<file path="src/rtl/stream_scaler.sv">
// +--------------------------------------------------------------------------+
// | Module      : stream_scaler                                              |
// | Description : Avalon-ST multiply / round / shift / saturate pipeline     |
// |               with a CSR slave for coefficient, shift and statistics.    |
// | Revision    : 1.0 - initial release                                      |
// +--------------------------------------------------------------------------+
`default_nettype none

module stream_scaler #(
  parameter int DATA_W     = 32,
  parameter int NUM_STAGES = 3
) (
  input  logic              clk,
  input  logic              reset,
  // CSR slave
  input  logic [2:0]        avs_address,
  input  logic              avs_write,
  input  logic [31:0]       avs_writedata,
  input  logic              avs_read,
  output logic [31:0]       avs_readdata,
  // Avalon-ST sink
  input  logic              asi_valid,
  input  logic [DATA_W-1:0] asi_data,
  output logic              asi_ready,
  // Avalon-ST source
  output logic              aso_valid,
  output logic [DATA_W-1:0] aso_data,
  input  logic              aso_ready
);

  localparam int PW = 2 * DATA_W;
  localparam logic [PW:0] RND_ONE = {{PW{1'b0}}, 1'b1};

  // CSR state
  logic [DATA_W-1:0] coeff_q;
  logic [5:0]        shift_q;
  logic [2:0]        ctrl_q;
  logic [31:0]       beat_cnt_q;
  logic [15:0]       sat_cnt_q;
  logic [31:0]       readdata_q;
  logic [31:0]       readdata_d;
  logic              csr_clr;
  logic              out_fire;

  // Pipeline state
  logic              stage_en [0:NUM_STAGES];
  logic              valid_q  [0:NUM_STAGES-1];
  logic [PW-1:0]     prod0_q;
  logic [5:0]        shift0_q;
  logic [2:0]        ctrl0_q;
  logic [PW:0]       res1_q;
  logic              sat_en1_q;
  logic              bypass1_q;
  logic [DATA_W-1:0] data_q   [2:NUM_STAGES-1];
  logic              sat_q    [2:NUM_STAGES-1];

  // Next-state values for the arithmetic stages
  logic [PW-1:0]     prod0_d;
  logic [PW:0]       round1_d;
  logic [PW:0]       res1_d;
  logic              ovf2_d;
  logic              sat2_d;
  logic [DATA_W-1:0] data2_d;

  // A stage may load when it is empty or when its content moves on this cycle
  assign stage_en[NUM_STAGES] = aso_ready;
  generate
    for (genvar i = 0; i < NUM_STAGES; i++) begin : g_enable
      assign stage_en[i] = !valid_q[i] || stage_en[i+1];
    end
  endgenerate

  assign asi_ready    = stage_en[0];
  assign aso_valid    = valid_q[NUM_STAGES-1];
  assign aso_data     = data_q[NUM_STAGES-1];
  assign avs_readdata = readdata_q;
  assign out_fire     = aso_valid && aso_ready;
  assign csr_clr      = avs_write && (avs_address == 3'd2) && avs_writedata[3];

  always_comb begin
    prod0_d  = '0;
    round1_d = '0;
    res1_d   = '0;
    if (ctrl_q[0]) begin
      prod0_d[DATA_W-1:0] = asi_data;
    end else begin
      prod0_d = {{DATA_W{1'b0}}, asi_data} * {{DATA_W{1'b0}}, coeff_q};
    end
    if (ctrl0_q[2] && (shift0_q != 6'd0)) begin
      round1_d = RND_ONE << (shift0_q - 6'd1);
    end
    if (ctrl0_q[0]) begin
      res1_d = {1'b0, prod0_q};
    end else begin
      res1_d = ({1'b0, prod0_q} + round1_d) >> shift0_q;
    end
    ovf2_d  = !bypass1_q && (|res1_q[PW:DATA_W]);
    sat2_d  = ovf2_d && sat_en1_q;
    data2_d = sat2_d ? {DATA_W{1'b1}} : res1_q[DATA_W-1:0];
  end

  always_ff @(posedge clk or posedge reset) begin
    if (reset) begin
      for (int i = 0; i < NUM_STAGES; i++) begin
        valid_q[i] <= 1'b0;
      end
      prod0_q   <= '0;
      shift0_q  <= '0;
      ctrl0_q   <= '0;
      res1_q    <= '0;
      sat_en1_q <= 1'b0;
      bypass1_q <= 1'b0;
      for (int i = 2; i < NUM_STAGES; i++) begin
        data_q[i] <= '0;
        sat_q[i]  <= 1'b0;
      end
    end else begin
      if (stage_en[0]) begin
        valid_q[0] <= asi_valid;
      end
      for (int i = 1; i < NUM_STAGES; i++) begin
        if (stage_en[i]) begin
          valid_q[i] <= valid_q[i-1];
        end
      end
      // CSR snapshot travels with the beat so later writes never touch it
      if (stage_en[0] && asi_valid) begin
        prod0_q  <= prod0_d;
        shift0_q <= shift_q;
        ctrl0_q  <= ctrl_q;
      end
      if (stage_en[1] && valid_q[0]) begin
        res1_q    <= res1_d;
        sat_en1_q <= ctrl0_q[1];
        bypass1_q <= ctrl0_q[0];
      end
      if (stage_en[2] && valid_q[1]) begin
        data_q[2] <= data2_d;
        sat_q[2]  <= sat2_d;
      end
      for (int i = 3; i < NUM_STAGES; i++) begin
        if (stage_en[i] && valid_q[i-1]) begin
          data_q[i] <= data_q[i-1];
          sat_q[i]  <= sat_q[i-1];
        end
      end
    end
  end

  always_comb begin
    readdata_d = '0;
    case (avs_address)
      3'd0:    readdata_d[DATA_W-1:0] = coeff_q;
      3'd1:    readdata_d[5:0]        = shift_q;
      3'd2:    readdata_d[2:0]        = ctrl_q;
      3'd3:    readdata_d             = beat_cnt_q;
      3'd4:    readdata_d[15:0]       = sat_cnt_q;
      default: readdata_d             = '0;
    endcase
  end

  always_ff @(posedge clk or posedge reset) begin
    if (reset) begin
      coeff_q    <= {{(DATA_W-1){1'b0}}, 1'b1};
      shift_q    <= '0;
      ctrl_q     <= '0;
      beat_cnt_q <= '0;
      sat_cnt_q  <= '0;
      readdata_q <= '0;
    end else begin
      if (avs_write) begin
        case (avs_address)
          3'd0:    coeff_q <= avs_writedata[DATA_W-1:0];
          3'd1:    shift_q <= avs_writedata[5:0];
          3'd2:    ctrl_q  <= avs_writedata[2:0];
          default: ;
        endcase
      end
      // Clear has priority over a coincident increment
      if (csr_clr) begin
        beat_cnt_q <= '0;
        sat_cnt_q  <= '0;
      end else begin
        if (out_fire) begin
          beat_cnt_q <= beat_cnt_q + 32'd1;
        end
        if (out_fire && sat_q[NUM_STAGES-1] && (sat_cnt_q != 16'hFFFF)) begin
          sat_cnt_q <= sat_cnt_q + 16'd1;
        end
      end
      if (avs_read) begin
        readdata_q <= readdata_d;
      end
    end
  end

endmodule

`default_nettype wire

</file>
<file path="config.mk">
export PLATFORM = ihp-sg13g2
export DESIGN_NAME = stream_scaler
export DESIGN_NICKNAME = d
export VERILOG_FILES = /design/src/rtl/stream_scaler.sv
export SDC_FILE = /design/constraint.sdc
export NUM_CORES = 2
export LEC_CHECK = 0
export ABC_CLOCK_PERIOD_IN_PS = 12900
export BUFFER_PORTS_ARGS = -buffer_cell sg13g2_buf_2
export CELL_PAD_IN_SITES_DETAIL_PLACEMENT = 0
export CELL_PAD_IN_SITES_GLOBAL_PLACEMENT = 2
export CORE_ASPECT_RATIO = 1.1
export CORE_MARGIN = 22
export CORE_UTILIZATION = 30
export CTS_CLUSTER_DIAMETER = 40
export CTS_CLUSTER_SIZE = 6
export DETAILED_ROUTE_END_ITERATION = 10
export PLACE_DENSITY_LB_ADDON = 0.1
export SYNTH_ARGS = -nofsm -noshare
export SYNTH_HDL_FRONTEND = slang
export SYNTH_SLANG_ARGS = --single-unit
</file>
<file path="constraint.sdc">
create_clock -name clk -period 12.9 [get_ports clk]
set_clock_uncertainty 0.05 [all_clocks]
set_input_delay 2.58 -clock clk [delete_from_list [all_inputs] [get_ports clk]]
set_output_delay 2.58 -clock clk [all_outputs]
set_load 0.02 [all_outputs]
</file>
==> Word-level counts from Yosys, hierarchy flattened <==
Index checks and enable logic that the tools add are counted.
{ "op_classes": {"bitwise": 0, "addsub": 4, "shift": 2, "eq_ne": 5, "n_reduce_logical": 26, "mul": 1, "n_mux": 13, "magnitude_cmp": 0, "div_mod_pow": 0} }
{ "ops": {"columns": ["operator", "n"], "rows": [
  ["$mux W32", 5],
  ["$mux W65", 2],
  ["$add A64 B65 Y65", 1],
  ["$shl A1 B6 Y65 const A", 1],
  ["$shr A65 B6 Y65", 1],
  ["$mul A32 B32 Y64", 1],
  ["$reduce_or A33 Y1", 1],
  ["$add A32 B1 Y32 const B", 1],
  ["$mux W16", 2],
  ["$pmux W16 S2", 1],
  ["$pmux W10 S3", 1],
  ["$add A16 B1 Y16 const B", 1],
  ["$ne A16 B16 Y1 const B", 1],
  ["$pmux W3 S5", 1],
  ["$pmux W3 S4", 1],
  ["$logic_and A1 B1 Y1", 11],
  ["$eq A3 B2 Y1 const B", 2],
  ["$reduce_and A2 Y1", 3],
  ["$reduce_bool A6 Y1", 1],
  ["$sub A6 B1 Y6 const B", 1],
  ["$logic_not A1 Y1", 4],
  ["$reduce_bool A2 Y1", 2],
  ["$eq A3 B1 Y1 const B", 1],
  ["$eq A3 B3 Y1 const B", 1],
  ["other kinds (2)", 4]
]} }
{ "totals": {"mem_bits_ro": 0, "wordCells": 68, "input_bits": 73, "ram_bits": 0, "out_inout_bits": 66, "latch_bits": 0, "mem_count": 0, "reg_bits": 297} }

==> Longest topological paths before layout <==
{ "logic_depth": {"depth_word": 6, "ltp_mapped": 46, "depth_no_buf": 30} }

==> Least setup slack after synthesis <==
OpenSTA, ideal clock, no wires.
{ "synth_timing": {"path_kind": "input to register", "from": "in asi_data[2]", "to": "reg prod0_q[58]", "arrival_ps": 7007, "setup_ps": 121, "cell_stages": 42, "required_ps": 12729, "path_slack_ps": 5722, "n_path_buf": 12, "cell_sequence": "buf_8 buf_8 nand4_1 a21oi_2 xor2_1 xnor2_1 xnor2_1 mux2_1 nor3_2 nor2b_2 xor2_1 xnor2_1 buf_8 nand3_1 nand4_1 buf_4 a22oi_1 o21ai_1 (+6 left out) buf_4 nor4_2 nor3_2 o21ai_1 buf_4 a221oi_1 buf_4 o21ai_1 buf_4 a21o_2 buf_8 o21ai_1 o21ai_1 a22oi_1 nor2_2 o21ai_1 xor2_1 o21ai_1"} }
{ "synth_via": {"elab_chain_len": 2} }
{ "synth_rtl": {"columns": ["item", "line", "text"], "rows": [
  ["from (decl)", "23", "input logic [DATA_W-1:0] asi_data,"],
  ["$mul A32 B32 Y64", "87", "prod0_d = {{DATA_W{1'b0}}, asi_data} * {{DATA_W{1'b0}}, coeff_q};"],
  ["$mux W32", "84", "if (ctrl_q[0]) begin"],
  ["to (signal assigned)", "128", "prod0_q <= prod0_d;"],
  ["to (decl)", "48", "logic [PW-1:0] prod0_q;"]
]} }
No other way between the ends.
A chain may end at the register's enable or synchronous reset.

==> Final worst setup path <==
{ "layout_timing": {"from": "in asi_data[7]", "to": "reg prod0_q[62]"} }
The elaborated chain is that of the path after synthesis.

==> impl_metrics.toml <==
[layout]
antenna_cells = 0
final_nets = 11300
drive_above_1_share = 0.0300
multi_input_area_sq_um = 98400
postLayoutCellArea_sq_um = 127000
final-seq-area_sq_um = 14500
num-fill-cells = 30900
area_growth_pct = -3.61

[grt]
grt_overflow_total = 0
grt_use_metal2 = 0.225
grt_pass1_wl_um = 561000
grt_max_degree = 17
antenna_found_initial = 14
grt_pass1_vias = 72100
top_usage_layer = "Metal2"
metal3_usage = 0.170
grt_util_all_layers = 0.0980
use_metal4 = 0.000458

[yosys]
synth_cell_types = 42
synth_area_leader_cell = "xnor2_1"
synth.area.top_cells = "xnor2_1, dfrbpq_1, nand2_1"
synth_ff_type = "dfrbpq_1"
syn_inst = 11600
synth_most_common_cell = "nand2_1"
synth_area_sq_um = 132000
synth_top_area_share = 0.166
synth_nets = 11600
synth_common_cells = "nand2_1, xnor2_1, o21ai_1"
ys_ff_latch = 296
avgSynthCellArea_sq_um = 11.4
ys_seq_area_frac = 0.110
yosysWarnings = 1

[timing]
whs_ns = 0.236
max_slew.worst_pin.slew_ns = 1.08
rsz0062_at_grt = "false"
fmax_mhz = 107
setup_viol = 0
fanout_violations = 1
period_minus_slack_ns = 9.36
max_slew_margin = 0.571
hold_violations = 0
final.setup.tns_ns = 0
min_period_over_period = 0.726
fin_ws_ns = 3.54
slew_violations = 0

[floorplanning]
die_y_um = 739
design.die.area_sq_um = 500000
die_w_um = 676
coreArea_sq_um = 437000
num_rows = 183
tapCellCount = 0
io_pins = 139
start_util = 0.302

[place]
port_buffers = 138
post_dp_cell_area_sq_um = 122000
dpl.hpwl_um = 342000
globalplace.congestion = 0.487
dp_slack_ns = 3.12

[cts]
clkTransAtPathRegs_ns = 0.02
cts_num_sinks = 296
clock_latency_ns = 0.39
post_cts_resized = 0
cts-root-buf = "buf_16"
cts_setup_buffers = 0
cts_buffer_depth = 3
cts_tree = "done"
cts_htree_levels = 4
cts_buffers = 93
holdBufCountCts = 0

[critical_path]
crit_slowest_cell = "o21ai_1"
cpPeakStageDelay_ns = 0.44
cp-startpoint = "asi_data[7]"
endpoint_kind = "flop"
crit_arrival_ns = 9.53
ff2ff_path_depth = 31
critPathMostFrequentCell = "buf_1"
critical_path_required_ns = 13.07
worstSetupStartpointType = "input port"
critPathMaxFanout = 8
path_class = "input port to flop"
r2r-start = "shift0_q[1]"

[route]
drc = 0
wl_um = 394000
postRouteAntennaNets = 0
wl_per_cell_um = 35.0
drt_iter0_markers = 3706
vias = 73700
avgViaCountPerCell = 6.55
dr.pass1.iters = 8

[min_path]
hold_depth = 2
hp-class = "flop to flop"
min_from = "prod0_q[5]"

[run]
cap_violations = 0

[status]
violations = "fanout limit"
status = "finished, violations left"
cells by family (layout without fill, tap and decap cells):
group / count (synthesis) / count (layout) / share of synthesized area
AO/OA/AOI/OAI: 2699 / 2699 / 0.204
XOR/XNOR: 1989 / 1989 / 0.219
buffers and inverters: 1771 / 1448 / 0.144
flip-flops: 296 / 296 / 0.110
multiplexers: 189 / 189 / 0.0275
AND/OR/NAND/NOR: 4629 / 4629 / 0.296
sequential cells by signal, indices dropped and copies added (netlist names), 6 cells and up:
register      flops
coeff_q          32
res1_q           64
aso_data         32
shift0_q          6
avs_readdata     32
shift_q           6
prod0_q          64
sat_cnt_q        16
beat_cnt_q       32
area by class of cell:
| class | count | share of cell area |
|---|---|---|
| multi-input combinational | 9506 | 0.774 |
| inverter | 244 | 0.0105 |
| timing repair buffer | 1052 | 0.0621 |
| clock buffer | 110 | 0.0370 |
| sequential | 296 | 0.114 |
| clock inverter | 42 | 0.00217 |
final timing paths:
check,to,slack (ns)
worst min-delay path,prod0_q[5],0.24
min in group asynchronous,sat_cnt_q[15],2.57
worst max-delay path,prod0_q[62],3.54
max in group asynchronous,aso_data[14],8.62
worst max register to register,res1_q[35],5.58
worst min register to register,prod0_q[5],0.24
critical path: cells and delay by family:
family,cells,cell delay (ns)
compound gates,15,2.61
buf+inv,9,1.80
simple gates,8,1.29
xor+xnor,6,1.21
layer usage:
| metal | vias up | wire [um] |
|---|---|---|
| Metal3 | 1405 | 185000 |
| Metal2 | 34600 | 199000 |
| Metal4 | 28 | 8870 |
| Metal5 | - | 266 |
| Metal1 | 37700 | - |
cells in the final DEF, fill, tap and decap left out, types with 2 or more instances in the layout:
| cell | Yosys | layout |
|---|---|---|
| a21o_1 | 277 | 277 |
| a21oi_1 | 755 | 755 |
| a21oi_2 | 18 | 18 |
| a221oi_1 | 107 | 107 |
| a22oi_1 | 389 | 389 |
| and2_1 | 298 | 298 |
| and3_1 | 85 | 85 |
| and4_1 | 32 | 32 |
| buf_1 | 874 | 911 |
| buf_16 | 33 | 97 |
| buf_2 | 237 | 141 |
| buf_8 | 230 | 13 |
| dfrbpq_1 | 296 | 296 |
| inv_1 | 243 | 265 |
| inv_2 | 1 | 18 |
| inv_4 | 0 | 3 |
| mux2_1 | 179 | 179 |
| mux4_1 | 10 | 10 |
| nand2_1 | 1813 | 1813 |
| nand2_2 | 14 | 14 |
| nand2b_1 | 224 | 224 |
| nand3_1 | 250 | 250 |
| nand3b_1 | 53 | 53 |
| nand4_1 | 293 | 293 |
| nor2_1 | 868 | 868 |
| nor2_2 | 6 | 6 |
| nor2b_1 | 157 | 157 |
| nor2b_2 | 2 | 2 |
| nor3_1 | 147 | 147 |
| nor3_2 | 10 | 10 |
| nor4_1 | 58 | 58 |
| nor4_2 | 13 | 13 |
| o21ai_1 | 1152 | 1152 |
| or2_1 | 215 | 215 |
| or3_1 | 82 | 82 |
| or4_1 | 7 | 7 |
| xnor2_1 | 1512 | 1512 |
| xor2_1 | 477 | 477 |
per-stage QoR:
stage                util  instances
floorplan               -      11600
global placement    0.279      11100
detailed placement  0.279      11100
CTS                 0.291      11300
global route        0.291      11300
finish              0.291      11300
Power is left out: the tool's default activity adds up to more than one toggle a clock period on the data nets, which glitch-free logic cannot reach.
